$ cat src/rtl/qm_memarb_pkg.sv
// rtl/qm_memarb_pkg.sv - shared line geometry and grant-side encoding for the memory arbiter
package qm_memarb_pkg;

  localparam int QM_LINE_WORDS = 4;
  localparam int QM_LW_BITS    = 2;

  typedef enum logic {
    GRANT_I = 1'b0,
    GRANT_D = 1'b1
  } grant_e;

endpackage

$ cat src/rtl/qm_memarb_if.sv
// rtl/qm_memarb_if.sv - I-side, D-side and backing-memory signals of the memory arbiter
interface qm_memarb_if
  import qm_memarb_pkg::*;
#(
  parameter int LW_BITS = QM_LW_BITS
) ();

  logic               ic_req;
  logic [31:0]        ic_address;
  logic               ic_valid;
  logic [LW_BITS-1:0] ic_word;
  logic [31:0]        ic_data;
  logic               ic_done;

  logic               dm_req;
  logic               dm_write;
  logic [31:0]        dm_address;
  logic [31:0]        dm_wdata;
  logic               dm_ack;
  logic [31:0]        dm_rdata;

  logic [31:0]        mem_address;
  logic               mem_read;
  logic               mem_write;
  logic [31:0]        mem_wdata;
  logic [31:0]        mem_rdata;
  logic               mem_ack;

  modport slave (
    input  ic_req, ic_address, dm_req, dm_write, dm_address, dm_wdata, mem_rdata, mem_ack,
    output ic_valid, ic_word, ic_data, ic_done, dm_ack, dm_rdata,
           mem_address, mem_read, mem_write, mem_wdata
  );

  modport master (
    output ic_req, ic_address, dm_req, dm_write, dm_address, dm_wdata, mem_rdata, mem_ack,
    input  ic_valid, ic_word, ic_data, ic_done, dm_ack, dm_rdata,
           mem_address, mem_read, mem_write, mem_wdata
  );

endinterface

$ cat src/rtl/qm_memarb.sv
// rtl/qm_memarb.sv - round-robin arbiter sharing one memory port between I-line fills and D accesses
module qm_memarb
  import qm_memarb_pkg::*;
#(
  parameter int LINE_WORDS = QM_LINE_WORDS,
  parameter int LW_BITS    = QM_LW_BITS
) (
  input  logic        sys_clk,
  input  logic        reset,
  qm_memarb_if.slave  bus
);

  localparam int                 BASE_W    = 30 - LW_BITS;
  localparam logic [LW_BITS-1:0] LAST_WORD = LW_BITS'(LINE_WORDS - 1);

  typedef enum logic [1:0] {
    S_IDLE  = 2'd0,
    S_IFILL = 2'd1,
    S_DACC  = 2'd2
  } state_e;

  state_e              state_q, state_d;
  grant_e              last_grant_q, last_grant_d;
  logic [BASE_W-1:0]   base_q, base_d;
  logic [LW_BITS-1:0]  cnt_q, cnt_d;
  logic                d_write_q, d_write_d;

  logic [31:0]         mem_address_q, mem_address_d;
  logic                mem_read_q, mem_read_d;
  logic                mem_write_q, mem_write_d;
  logic [31:0]         mem_wdata_q, mem_wdata_d;
  logic                ic_valid_q, ic_valid_d;
  logic [LW_BITS-1:0]  ic_word_q, ic_word_d;
  logic [31:0]         ic_data_q, ic_data_d;
  logic                ic_done_q, ic_done_d;
  logic                dm_ack_q, dm_ack_d;
  logic [31:0]         dm_rdata_q, dm_rdata_d;

  logic                ic_elig, dm_elig;
  logic [LW_BITS-1:0]  cnt_inc;
  logic                unused_addr_bits;

  // A requester still sees its own completion pulse this cycle, so it is not yet eligible.
  assign ic_elig          = bus.ic_req && !ic_done_q;
  assign dm_elig          = bus.dm_req && !dm_ack_q;
  assign cnt_inc          = cnt_q + 1'b1;
  assign unused_addr_bits = ^bus.ic_address[LW_BITS+1:0];

  always_comb begin
    state_d       = state_q;
    last_grant_d  = last_grant_q;
    base_d        = base_q;
    cnt_d         = cnt_q;
    d_write_d     = d_write_q;
    mem_address_d = mem_address_q;
    mem_read_d    = mem_read_q;
    mem_write_d   = mem_write_q;
    mem_wdata_d   = mem_wdata_q;
    ic_valid_d    = 1'b0;
    ic_word_d     = ic_word_q;
    ic_data_d     = ic_data_q;
    ic_done_d     = 1'b0;
    dm_ack_d      = 1'b0;
    dm_rdata_d    = dm_rdata_q;

    case (state_q)
      S_IDLE: begin
        if (ic_elig && (!dm_elig || last_grant_q == GRANT_D)) begin
          state_d       = S_IFILL;
          last_grant_d  = GRANT_I;
          base_d        = bus.ic_address[31:LW_BITS+2];
          cnt_d         = '0;
          mem_address_d = {bus.ic_address[31:LW_BITS+2], {LW_BITS{1'b0}}, 2'b00};
          mem_read_d    = 1'b1;
          mem_write_d   = 1'b0;
        end else if (dm_elig) begin
          state_d       = S_DACC;
          last_grant_d  = GRANT_D;
          d_write_d     = bus.dm_write;
          mem_address_d = bus.dm_address;
          mem_wdata_d   = bus.dm_wdata;
          mem_write_d   = bus.dm_write;
          mem_read_d    = !bus.dm_write;
        end
      end

      S_IFILL: begin
        if (bus.mem_ack) begin
          ic_valid_d = 1'b1;
          ic_word_d  = cnt_q;
          ic_data_d  = bus.mem_rdata;
          if (cnt_q == LAST_WORD) begin
            ic_done_d  = 1'b1;
            mem_read_d = 1'b0;
            cnt_d      = '0;
            state_d    = S_IDLE;
          end else begin
            cnt_d         = cnt_inc;
            mem_address_d = {base_q, cnt_inc, 2'b00};
          end
        end
      end

      S_DACC: begin
        if (bus.mem_ack) begin
          dm_ack_d    = 1'b1;
          if (!d_write_q) begin
            dm_rdata_d = bus.mem_rdata;
          end
          mem_read_d  = 1'b0;
          mem_write_d = 1'b0;
          state_d     = S_IDLE;
        end
      end

      default: begin
        state_d     = S_IDLE;
        mem_read_d  = 1'b0;
        mem_write_d = 1'b0;
      end
    endcase
  end

  // Reset drops any in-flight command at once; the memory side tolerates the abandoned request.
  always_ff @(posedge sys_clk) begin
    if (reset) begin
      state_q       <= S_IDLE;
      last_grant_q  <= GRANT_D;
      base_q        <= '0;
      cnt_q         <= '0;
      d_write_q     <= 1'b0;
      mem_address_q <= '0;
      mem_read_q    <= 1'b0;
      mem_write_q   <= 1'b0;
      mem_wdata_q   <= '0;
      ic_valid_q    <= 1'b0;
      ic_word_q     <= '0;
      ic_data_q     <= '0;
      ic_done_q     <= 1'b0;
      dm_ack_q      <= 1'b0;
      dm_rdata_q    <= '0;
    end else begin
      state_q       <= state_d;
      last_grant_q  <= last_grant_d;
      base_q        <= base_d;
      cnt_q         <= cnt_d;
      d_write_q     <= d_write_d;
      mem_address_q <= mem_address_d;
      mem_read_q    <= mem_read_d;
      mem_write_q   <= mem_write_d;
      mem_wdata_q   <= mem_wdata_d;
      ic_valid_q    <= ic_valid_d;
      ic_word_q     <= ic_word_d;
      ic_data_q     <= ic_data_d;
      ic_done_q     <= ic_done_d;
      dm_ack_q      <= dm_ack_d;
      dm_rdata_q    <= dm_rdata_d;
    end
  end

  assign bus.mem_address = mem_address_q;
  assign bus.mem_read    = mem_read_q;
  assign bus.mem_write   = mem_write_q;
  assign bus.mem_wdata   = mem_wdata_q;
  assign bus.ic_valid    = ic_valid_q;
  assign bus.ic_word     = ic_word_q;
  assign bus.ic_data     = ic_data_q;
  assign bus.ic_done     = ic_done_q;
  assign bus.dm_ack      = dm_ack_q;
  assign bus.dm_rdata    = dm_rdata_q;

endmodule

$ cat src/flat_wrapper.sv
// flat-port wrapper written by rule: the top's interface ports become plain ports
module qm_memarb_flat import qm_memarb_pkg::*;
#(
  parameter int LINE_WORDS = QM_LINE_WORDS,
  parameter int LW_BITS    = QM_LW_BITS
)
  (sys_clk, reset, bus_ic_req, bus_ic_address, bus_dm_req, bus_dm_write, bus_dm_address, bus_dm_wdata, bus_mem_rdata, bus_mem_ack, bus_ic_valid, bus_ic_word, bus_ic_data, bus_ic_done, bus_dm_ack, bus_dm_rdata, bus_mem_address, bus_mem_read, bus_mem_write, bus_mem_wdata);
  qm_memarb_if #(.LW_BITS(LW_BITS)) bus_i ();
  input  logic sys_clk;
  input  logic reset;
  input wire logic [$bits(bus_i.ic_req)-1:0] bus_ic_req;
  input wire logic [$bits(bus_i.ic_address)-1:0] bus_ic_address;
  input wire logic [$bits(bus_i.dm_req)-1:0] bus_dm_req;
  input wire logic [$bits(bus_i.dm_write)-1:0] bus_dm_write;
  input wire logic [$bits(bus_i.dm_address)-1:0] bus_dm_address;
  input wire logic [$bits(bus_i.dm_wdata)-1:0] bus_dm_wdata;
  input wire logic [$bits(bus_i.mem_rdata)-1:0] bus_mem_rdata;
  input wire logic [$bits(bus_i.mem_ack)-1:0] bus_mem_ack;
  output wire logic [$bits(bus_i.ic_valid)-1:0] bus_ic_valid;
  output wire logic [$bits(bus_i.ic_word)-1:0] bus_ic_word;
  output wire logic [$bits(bus_i.ic_data)-1:0] bus_ic_data;
  output wire logic [$bits(bus_i.ic_done)-1:0] bus_ic_done;
  output wire logic [$bits(bus_i.dm_ack)-1:0] bus_dm_ack;
  output wire logic [$bits(bus_i.dm_rdata)-1:0] bus_dm_rdata;
  output wire logic [$bits(bus_i.mem_address)-1:0] bus_mem_address;
  output wire logic [$bits(bus_i.mem_read)-1:0] bus_mem_read;
  output wire logic [$bits(bus_i.mem_write)-1:0] bus_mem_write;
  output wire logic [$bits(bus_i.mem_wdata)-1:0] bus_mem_wdata;
  assign bus_i.ic_req = bus_ic_req;
  assign bus_i.ic_address = bus_ic_address;
  assign bus_i.dm_req = bus_dm_req;
  assign bus_i.dm_write = bus_dm_write;
  assign bus_i.dm_address = bus_dm_address;
  assign bus_i.dm_wdata = bus_dm_wdata;
  assign bus_i.mem_rdata = bus_mem_rdata;
  assign bus_i.mem_ack = bus_mem_ack;
  assign bus_ic_valid = bus_i.ic_valid;
  assign bus_ic_word = bus_i.ic_word;
  assign bus_ic_data = bus_i.ic_data;
  assign bus_ic_done = bus_i.ic_done;
  assign bus_dm_ack = bus_i.dm_ack;
  assign bus_dm_rdata = bus_i.dm_rdata;
  assign bus_mem_address = bus_i.mem_address;
  assign bus_mem_read = bus_i.mem_read;
  assign bus_mem_write = bus_i.mem_write;
  assign bus_mem_wdata = bus_i.mem_wdata;
  qm_memarb #(.LINE_WORDS(LINE_WORDS), .LW_BITS(LW_BITS)) u_core (.sys_clk(sys_clk), .reset(reset), .bus(bus_i));
endmodule
$ cat config.mk
export PLATFORM = asap7
export DESIGN_NAME = qm_memarb_flat
export DESIGN_NICKNAME = d
export VERILOG_FILES = /design/src/rtl/qm_memarb_pkg.sv /design/src/rtl/qm_memarb_if.sv /design/src/rtl/qm_memarb.sv /design/src/flat_wrapper.sv
export SDC_FILE = /design/constraint.sdc
export NUM_CORES = 1
export LEC_CHECK = 0
export BUFFER_PORTS_ARGS = -buffer_cell BUFx3_ASAP7_75t_R
export CAP_MARGIN = 20
export CELL_PAD_IN_SITES_DETAIL_PLACEMENT = 2
export CELL_PAD_IN_SITES_GLOBAL_PLACEMENT = 2
export CORE_ASPECT_RATIO = 0.75
export CORE_MARGIN = 1.5
export CORE_UTILIZATION = 36
export CORNER = WC
export CTS_CLUSTER_SIZE = 30
export DETAILED_ROUTE_END_ITERATION = 10
export PLACE_DENSITY = 0.89
export SLEW_MARGIN = 20
export SYNTH_ARGS = -nofsm -noshare
export SYNTH_HDL_FRONTEND = slang
export SYNTH_SLANG_ARGS = --single-unit
$ cat constraint.sdc
# times in ps, capacitances in fF
create_clock -name sys_clk -period 1060 [get_ports sys_clk]
set_clock_uncertainty 10 [all_clocks]
set_input_delay 318 -clock sys_clk [delete_from_list [all_inputs] [get_ports sys_clk]]
set_output_delay 318 -clock sys_clk [all_outputs]
set_load 2 [all_outputs]
---- Word level (Yosys, flattened, before mapping) ----
Cells that the tools add are included.
W data, S select, Z words.
word-level totals
  register bits after elaboration ......... 169
cells by class
  eq/ne operators ......................... 9
  mux-type cells .......................... 28
  reductions and logical operators ........ 23
  bitwise operators ....................... 5
  add/sub/neg operators ................... 1
operator list
  cell                   number
  $mux W32               4
  $pmux W32 S2           1
  $mux W2                8
  $reduce_and A3 Y1      4
  $mux W1                11
  $reduce_and A4 Y1      2
  $ne A2 B2 Y1 const B   3
  $pmux W1 S3            2
  $pmux W2 S3            1
  $reduce_and A2 Y1      3
  $not A1 Y1             5
  $eq A2 B2 Y1 const B   2
  $logic_not A1 Y1       4
  $ne A2 B1 Y1 const B   2
  $pmux W2 S2            1
  $reduce_bool A2 Y1     2
  $reduce_or A2 Y1       2
  $logic_and A1 B1 Y1    3
  $ne A3 B1 Y1 const B   1
  $reduce_or A3 Y1       1
  $add A2 B1 Y2 const B  1
  $eq A2 B1 Y1 const B   1
  $logic_not A2 Y1       1
  $logic_or A1 B1 Y1     1

---- Longest topological paths before layout ----
Gate-level depths: netlist of run 1.
  depth in word-level cells ............... 7
  gate-level depth with buffers ........... 8

---- Worst setup path after synthesis of run 1 ----
Ideal clock, no wire load.
  kind .................................... input to register
  start ................................... in bus_dm_req
  end ..................................... reg u_core.mem_wdata_q[10] (netlist: u_core.bus.mem_wdata[10])
  slack ................................... 458.5 ps
  data arrival time ....................... 564.0 ps
  stages .................................. 6
  setup time .............................. 27.6 ps
  cell sequence ........................... NAND3x2 -> AO211x2 -> BUFx3 -> BUFx3 -> OA211x2 -> BUFx2
on the way
  longest elaborated chain between the ends .. 6
RTL lines
  element                        RTL line            RTL
  start: declaration             flat_wrapper.sv:13  input wire logic [$bits(bus_i.dm_req)-1:0] bus_dm_req;
  $logic_and A1 B1 Y1 *          qm_memarb.sv:45     assign dm_elig = bus.dm_req && !dm_ack_q;
  $logic_not A1 Y1               qm_memarb.sv:68     if (ic_elig && (!dm_elig || last_grant_q == GRANT_D)) begin
  $logic_or A1 B1 Y1             qm_memarb.sv:68
  $logic_and A1 B1 Y1            qm_memarb.sv:68
  $not A1 Y1 (no line)           --
  $reduce_and A3 Y1 (no line) *  --
  end signal: assignment         qm_memarb.sv:151    mem_wdata_q <= mem_wdata_d;
  end: declaration               qm_memarb.sv:31     logic [31:0] mem_wdata_q, mem_wdata_d;
Mark *: on every way between the ends. The rest lies on a longest branch, timed or not.
A chain may end at the register's enable or synchronous reset.

---- Worst setup path after layout of run 1 ----
  start ................................... reg u_core.dm_ack_q (netlist: u_core.bus.dm_ack)
  end ..................................... out bus_dm_ack
RTL lines
  element                   RTL line            RTL
  start: declaration        qm_memarb.sv:36     logic dm_ack_q, dm_ack_d;
  start signal: assignment  qm_memarb.sv:156    dm_ack_q <= dm_ack_d;
  end: declaration          flat_wrapper.sv:23  output wire logic [$bits(bus_i.dm_ack)-1:0] bus_dm_ack;
No word-level cell between the ends.

==> results of run 1 <==
[placed cells by master, fill, tap and decap left out, types with 2 or more instances in the layout]
cell      count
BUFx3       268
INVx6         4
AO21x1        2
OA21x2        3
OR2x2         2
OR4x1         4
AOI211x1      2
BUFx10       18
OA221x2       2
AO32x1        3
BUFx4f        5
INVx3         3
BUFx24        2
AND4x1        5
BUFx6f        3
NAND2x1     131
AND3x1        6
AOI221x1     28
INVx1       143
OR3x1        58
AO33x2       28
AOI21x1       3
BUFx5         3
AND2x2        3
OA211x2     127
NOR2x1        3
BUFx2         5
DFFHQNx1    169
NAND3x2       2
[layout make-up]
class | count | area share [%]
tap | 114 | 2.42
multi-input combinational | 422 | 34.6
clock inverter | 8 | 0.754
timing repair buffer | 281 | 18.1
clock buffer | 24 | 3.61
sequential | 169 | 35.9
inverter | 145 | 4.67
[synth_stat cells (3+ instances only)]
| master | n | area [sq um] |
|---|---|---|
| AO32x1 | 3 | 0.350 |
| DFFHQNx1 | 169 | 49.3 |
| AND4x1 | 5 | 0.510 |
| AOI21x1 | 3 | 0.350 |
| OA21x2 | 3 | 0.306 |
| BUFx4f | 5 | 0.583 |
| NAND2x1 | 131 | 11.5 |
| NOR2x1 | 3 | 0.262 |
| BUFx2 | 160 | 11.7 |
| OR4x1 | 4 | 0.408 |
| AND2x2 | 3 | 0.262 |
| AND3x1 | 6 | 0.525 |
| OA211x2 | 127 | 14.8 |
| BUFx3 | 29 | 2.54 |
| OR3x1 | 58 | 5.07 |
| AO33x2 | 28 | 4.08 |
| AOI221x1 | 28 | 5.72 |
| BUFx6f | 6 | 0.875 |
| INVx1 | 144 | 6.30 |
[final timing paths]
check / from / endpoint / cells after the start
setup / recovery: u_core.bus.dm_ack$_SDFF_PP0_ / bus_dm_ack / 2
hold / removal: u_core.bus.ic_word[0]$_SDFFE_PP0P_ / u_core.bus.ic_word[0]$_SDFFE_PP0P_ / 1
setup reg to reg: u_core.state_q[0]$_SDFFE_PP0P_ / u_core.bus.mem_address[17]$_SDFFE_PP0P_ / 5
hold reg to reg: u_core.bus.ic_word[0]$_SDFFE_PP0P_ / u_core.bus.ic_word[0]$_SDFFE_PP0P_ / 1
[flip-flops by register name, indices dropped and copies added, names as in the netlist]
register / count
u_core.bus.dm_rdata: 32
u_core.bus.ic_data: 32
u_core.bus.mem_address: 32
u_core.bus.mem_wdata: 32
u_core.base_q: 28
u_core.bus.ic_word: 2
u_core.cnt_q: 2
u_core.state_q: 2
u_core.bus.dm_ack: 1
u_core.bus.ic_done: 1
u_core.bus.ic_valid: 1
u_core.bus.mem_read: 1
u_core.bus.mem_write: 1
u_core.d_write_q: 1
u_core.last_grant_q: 1
[kinds of logic (layout without fill, tap and decap cells)]
kind of cell              count (synthesis)  after routing  share of synthesized area, %
buffers and inverters                   345            458                          18.5
and+or+nand+nor                         219            219                          16.8
AOI/OAI and AO/OA                       202            202                          23.0
DFF                                     169            169                          41.5
xor gates and xnor gates                  1              1                         0.135
[metal layers]
metal,up-vias,wire length (um)
M4,151,416
M2,4590,1260
M5,0,174
M1,3249,-
M6,0,0
M3,465,1310
M7,-,0
[metrics by stage]
| stage | util, % | std cells | worst slack (ps) | hold WS, ps |
|---|---|---|---|---|
| 6_report | 42.6 | 1163 | 431 | 75.9 |
| 5_1_grt | 42.6 | 1163 | 411 | 80.5 |
| 4_1_cts | 42.4 | 1157 | 411 | 77.5 |
| 3_5_place_dp | 40.5 | 1125 | 285 | 76.0 |
| 3_3_place_gp | 40.5 | 1125 | 292 | 76.2 |
| 2_1_floorplan | - | 936 | 458 | 72.9 |
[worst max-delay path, stage by stage (launching register included)]
cell      delay, ps
DFFHQNx1        111
INVx1            25
BUFx3            36
[power groups by stage]
stage	clock (W)	combinational (W)	sequential [W]
floorplan	0	0.0000839	0.000188
global placement	0	0.000104	0.000189
detailed placement	0	0.000106	0.000189
CTS	0.000144	0.000107	0.000184
global route	0.000149	0.000112	0.000185
finish	0.000141	0.000107	0.000184
==> impl_metrics.tcl, run 1 <==
set metrics [dict create \
    status "finished clean" \
    hpwl_um 2250 \
    ios 269 \
    dieWidth_um 24.0 \
    vias 8455 \
    portBuffers 264 \
    cts.path.max_buffers 2 \
    crit_type "flip-flop to output pin" \
    final-hold-violation-count 0 \
    top_usage_layer "M2" \
    maxCapViolations 0 \
    syn2layout_area_growth_pct 15.6 \
    rsz0062_at_grt "no" \
    die_y_um 18.7 \
    cts_resized 0 \
    root_buffer "BUFx4" \
    critical_path_required_ps 732 \
    combinationalPowerShare_pct 24.7 \
    pwr-share-clk_pct 32.7 \
    synth.avg_cell_area_sq_um 0.127 \
    placed_cell_area_sq_um 131 \
    drt_wl_total_um 3150 \
    nets 1170 \
    vias_per_cell 7.27 \
    cts.clk_slew.worst_paths_ps 26 \
    min_period_ps 629 \
    internal_power_w 0.000308 \
    nFillCells 1917 \
    cp_max_fo 4 \
    m2_usage_pct 17.6 \
    diodes 0 \
    grt_pass1_wl_um 4700 \
    ff2ff_setup_slack_ps 452 \
    peakVddDrop_mv 1.15 \
    yosysUniqueCellTypes 35 \
    start_kind "flip-flop" \
    drtIter0Drc 230 \
    power.total_w 0.000432 \
    start_util_pct 36.8 \
    seq_area_sq_um 49.3 \
    max_slew.worst_pin.slew_ps 233 \
    route.detailed.drc 0 \
    grt_max_degree 79 \
    hp-class "flip-flop to flip-flop" \
    netlist_area_sq_um 119 \
    postSynthCellCount 936 \
    period_share_pct 59.3 \
    post-cts-setup-buffers 0 \
    async_reset_ff_share_pct 0 \
    gp_congestion 0.528 \
    slew_headroom_pct 27.2 \
    h-tree-depth 4 \
    final_area_sq_um 137 \
    hold_buffers 0 \
    rows 57 \
    die_area_sq_um 449 \
    ys_ff_latch 169 \
    yosys_warnings 1 \
    switchingPower_w 0.000122 \
    worstPathArrival_ps 301 \
    insertion_delay_ps 128 \
    drive_gt1_share_pct 46.5 \
    grt_pass1_vias 8331 \
    grt_overflow_total 0 \
    cts_tree "done" \
    power.density_nw_per_um2 3150 \
    cts_buffers 17 \
    p_sw_share_pct 28.3 \
    drv_slew 0 \
    clkSinkCount 169 \
    seqPwrFrac_pct 42.7 \
    post_drt_wl_per_cell_um 2.71 \
    multiInputGateArea_sq_um 47.5 \
    power_leakage_nw 1860 \
    setup_violations 0 \
    ys_seq_area_share_pct 41.5 \
    grtUsageTotal_pct 8.34 \
    synthFlopType "DFFHQNx1" \
    drt.antenna.violating_nets 0 \
    setup_tns_ps 0 \
    grt_util_m3_pct 14.7 \
    max_freq_ghz 1.59 \
    core_area_sq_um 322 \
    dr.pass1.iters 4 \
    cp-end-kind "output pin" \
    globalRoutem4Util_pct 6.30 \
    synth_fp_nets 1070 \
]
Note: power is estimated with default switching activity, not from simulation.
==> run 2, diff against run 1 <==
--- a/config.mk
+++ b/config.mk
@@ -5,17 +5,18 @@
 export SDC_FILE = /design/constraint.sdc
 export NUM_CORES = 1
 export LEC_CHECK = 0
+export ABC_AREA = 1
 export BUFFER_PORTS_ARGS = -buffer_cell BUFx3_ASAP7_75t_R
 export CAP_MARGIN = 20
 export CELL_PAD_IN_SITES_DETAIL_PLACEMENT = 2
 export CELL_PAD_IN_SITES_GLOBAL_PLACEMENT = 2
 export CORE_ASPECT_RATIO = 0.75
 export CORE_MARGIN = 1.5
-export CORE_UTILIZATION = 36
+export CORE_UTILIZATION = 30
 export CORNER = WC
 export CTS_CLUSTER_SIZE = 30
 export DETAILED_ROUTE_END_ITERATION = 10
-export PLACE_DENSITY = 0.89
+export PLACE_DENSITY = 0.78
 export SLEW_MARGIN = 20
 export SYNTH_ARGS = -nofsm -noshare
 export SYNTH_HDL_FRONTEND = slang
==> constraint.sdc (replaced) <==
# times in ps, capacitances in fF
create_clock -name sys_clk -period 535 [get_ports sys_clk]
set_clock_uncertainty 10 [all_clocks]
set_input_delay 160.5 -clock sys_clk [delete_from_list [all_inputs] [get_ports sys_clk]]
set_output_delay 160.5 -clock sys_clk [all_outputs]
set_load 2 [all_outputs]
==> run 2 against run 1 <==
Compared with the run above: count of clock-buffer cells in the layout is 2 lower; synthesized cell count is 0.43% higher; flip-flop and latch count stayed put; utilization is 4.0 points lower; clock power is 150% higher; global-route usage is 0.71 points lower; via count is 5.6% higher; sequential share of layout area is 4.2 points lower.
==> impl_metrics.tcl, run 2 <==
set metrics [dict create \
    hold_buffers 0 \
    rows 64 \
    reg2reg_depth 7 \
    synth.most_common_cell "DFFHQNx1" \
    post-cts-setup-buffers 0 \
    diodes 0 \
    portBuffers 264 \
    peakVddDrop_mv 2.39 \
    power.density_nw_per_um2 6670 \
    max_slew.worst_pin.slew_ps 209 \
    postSynthCellCount 940 \
    layout_common_cells "BUFx3, DFFHQNx1, INVx1" \
    root_buffer "BUFx8" \
    max_freq_ghz 2.04 \
    cts.clk_slew.worst_paths_ps 22 \
    hp-class "input port to flip-flop" \
    cts_buffers 17 \
    synth.avg_cell_area_sq_um 0.131 \
    maxCapViolations 0 \
    grt_pass1_wl_um 5140 \
    dr.pass1.iters 4 \
    grt_pass1_vias 8917 \
    synth_top_area_share_pct 40.1 \
    synthFlopType "DFFHQNx1" \
    drv_slew 0 \
    synth_fp_nets 1074 \
    hpwl_um 2630 \
    cp_max_fo 23 \
    insertion_delay_ps 115 \
    grt_max_degree 60 \
    final-hold-violation-count 0 \
    die_y_um 20.5 \
    regToRegEndpoint "u_core.bus.mem_wdata[19]$_SDFFE_PP0P_" \
    h-tree-depth 4 \
    drt_wl_total_um 3400 \
    ios 269 \
    synth_area_leaders "DFFHQNx1, AOI21x1, OAI21x1, NOR2x1, INVx1" \
    setup_violations 0 \
    async_reset_ff_share_pct 0 \
    syn2layout_area_growth_pct 26.6 \
    critical_path_required_ps 608 \
    ys_ff_latch 169 \
    gp_congestion 0.540 \
    setup_tns_ps 0 \
    dieWidth_um 26.4 \
    final_common_cell "BUFx3" \
    post_drt_wl_per_cell_um 2.54 \
    period_share_pct 91.7 \
    vias_per_cell 6.68 \
    final_util_pct 38.6 \
    cts_resized 0 \
    ys_seq_area_share_pct 40.1 \
    rsz0062_at_grt "no" \
    cts.path.max_buffers 2 \
    grtUsageTotal_pct 7.63 \
    status "finished clean" \
    core_area_sq_um 403 \
    route.detailed.drc 0 \
    drive_gt1_share_pct 35.0 \
    cp-end-kind "flip-flop" \
    vias 8928 \
    nets 1330 \
    slew_headroom_pct 34.7 \
    die_area_sq_um 541 \
    ff2ff_setup_slack_ps 44 \
    netlist.top_cell.by_area "DFFHQNx1" \
    min_period_ps 491 \
    clkSinkCount 169 \
    power_leakage_nw 2020 \
    drt.antenna.violating_nets 0 \
    start_util_pct 30.5 \
    yosys_warnings 1 \
    drtIter0Drc 104 \
    yosysUniqueCellTypes 29 \
    worstPathArrival_ps 564 \
    r2r-start "u_core.state_q[0]$_SDFFE_PP0P_" \
    cts_tree "done" \
    startpoint "u_core.state_q[0]$_SDFFE_PP0P_" \
    critPathCapture "u_core.bus.mem_wdata[19]$_SDFFE_PP0P_" \
    grt_overflow_total 0 \
    netlist_area_sq_um 123 \
    ys_top_cells_by_count "DFFHQNx1, INVx1, AOI21x1, NOR2x1, OAI21x1" \
    start_kind "flip-flop" \
    crit_type "flip-flop to flip-flop" \
]
-- run 2: cell types whose count changed in the layout (fill, tap and decap cells not counted), sizes merged, moves of 40 or more --
cell   previous run  this run
NOR2              3        98
AOI21             3       100
OAI21             0        79
NAND3             3        43
NAND2           132        50
OA211           127         1
OA21              3        68
-- run 2: power by group --
| group | switching (W) | internal, W |
|---|---|---|
| registers | 0.0000201 | 0.000364 |
| clock network | 0.000135 | 0.000211 |
| logic | 0.000176 | 0.000130 |
-- run 2: per-stage QoR --
stage	instance area (sq um)	hold slack, ps	std cells	power (W)	worst slack [ps]
after floorplan	123	64.8	940	0.000611	71.3
after global placement	148	66.9	1305	0.000702	3.35
after detailed placement	148	68.1	1305	0.000705	-0.464
after CTS	156	60.3	1336	0.00105	45.7
after global routing	156	59.2	1336	0.00107	22.3
final	156	66.4	1336	0.00104	44.2
-- run 2: layout make-up --
type	instances	area, sq um
clock buffers	22	6.44
multi-input cells	533	60.0
repair buffers	307	27.2
fillers	2379	248
well taps	128	3.73
flip-flops and latches	169	49.3
inverters	168	7.52
clock inverters	9	1.37
-- run 2: worst min-delay path by stage --
stage | to | slack (ps) | cells after the start | startpoint
finish | u_core.bus.dm_rdata[12]$_SDFFE_PP0P_ | 66 | 3 | bus_mem_rdata[12]
floorplan | u_core.base_q[21]$_SDFFE_PP0P_ | 65 | 1 | u_core.base_q[21]$_SDFFE_PP0P_
CTS | u_core.bus.dm_rdata[5]$_SDFFE_PP0P_ | 60 | 3 | bus_mem_rdata[5]
global placement | u_core.base_q[25]$_SDFFE_PP0P_ | 67 | 1 | u_core.base_q[25]$_SDFFE_PP0P_
detailed placement | u_core.base_q[25]$_SDFFE_PP0P_ | 68 | 1 | u_core.base_q[25]$_SDFFE_PP0P_
global route | u_core.bus.dm_rdata[13]$_SDFFE_PP0P_ | 59 | 3 | bus_mem_rdata[13]
-- run 2: critical path: stages, from the launching register on --
cell and delay, ps:
DFFHQNx1 116, AND2x4 65, INVx3 31, NOR2x1 37, NAND2x1 42, BUFx3 83, NOR2x1 39, AOI211x1 25
-- run 2: cells by family (layout without fill, tap and decap cells) --
logic type	Yosys count	count (layout)	share of synthesized area (%)
AOI/OAI and AO/OA	302	302	29.6
xor gates and xnor gates	1	1	0.131
buffers and inverters	238	506	11.1
DFF	169	169	40.1
and+or+nand+nor	230	230	19.1
-- run 2: layer usage --
layer	GRT usage [%]	part of all wire [%]	routed length [um]
M5	3.38	6.9	236
M7	0	0	0
M6	0.0228	0.029	1
M3	12.9	40	1380
M4	5.61	13	433
M2	16.1	40	1350
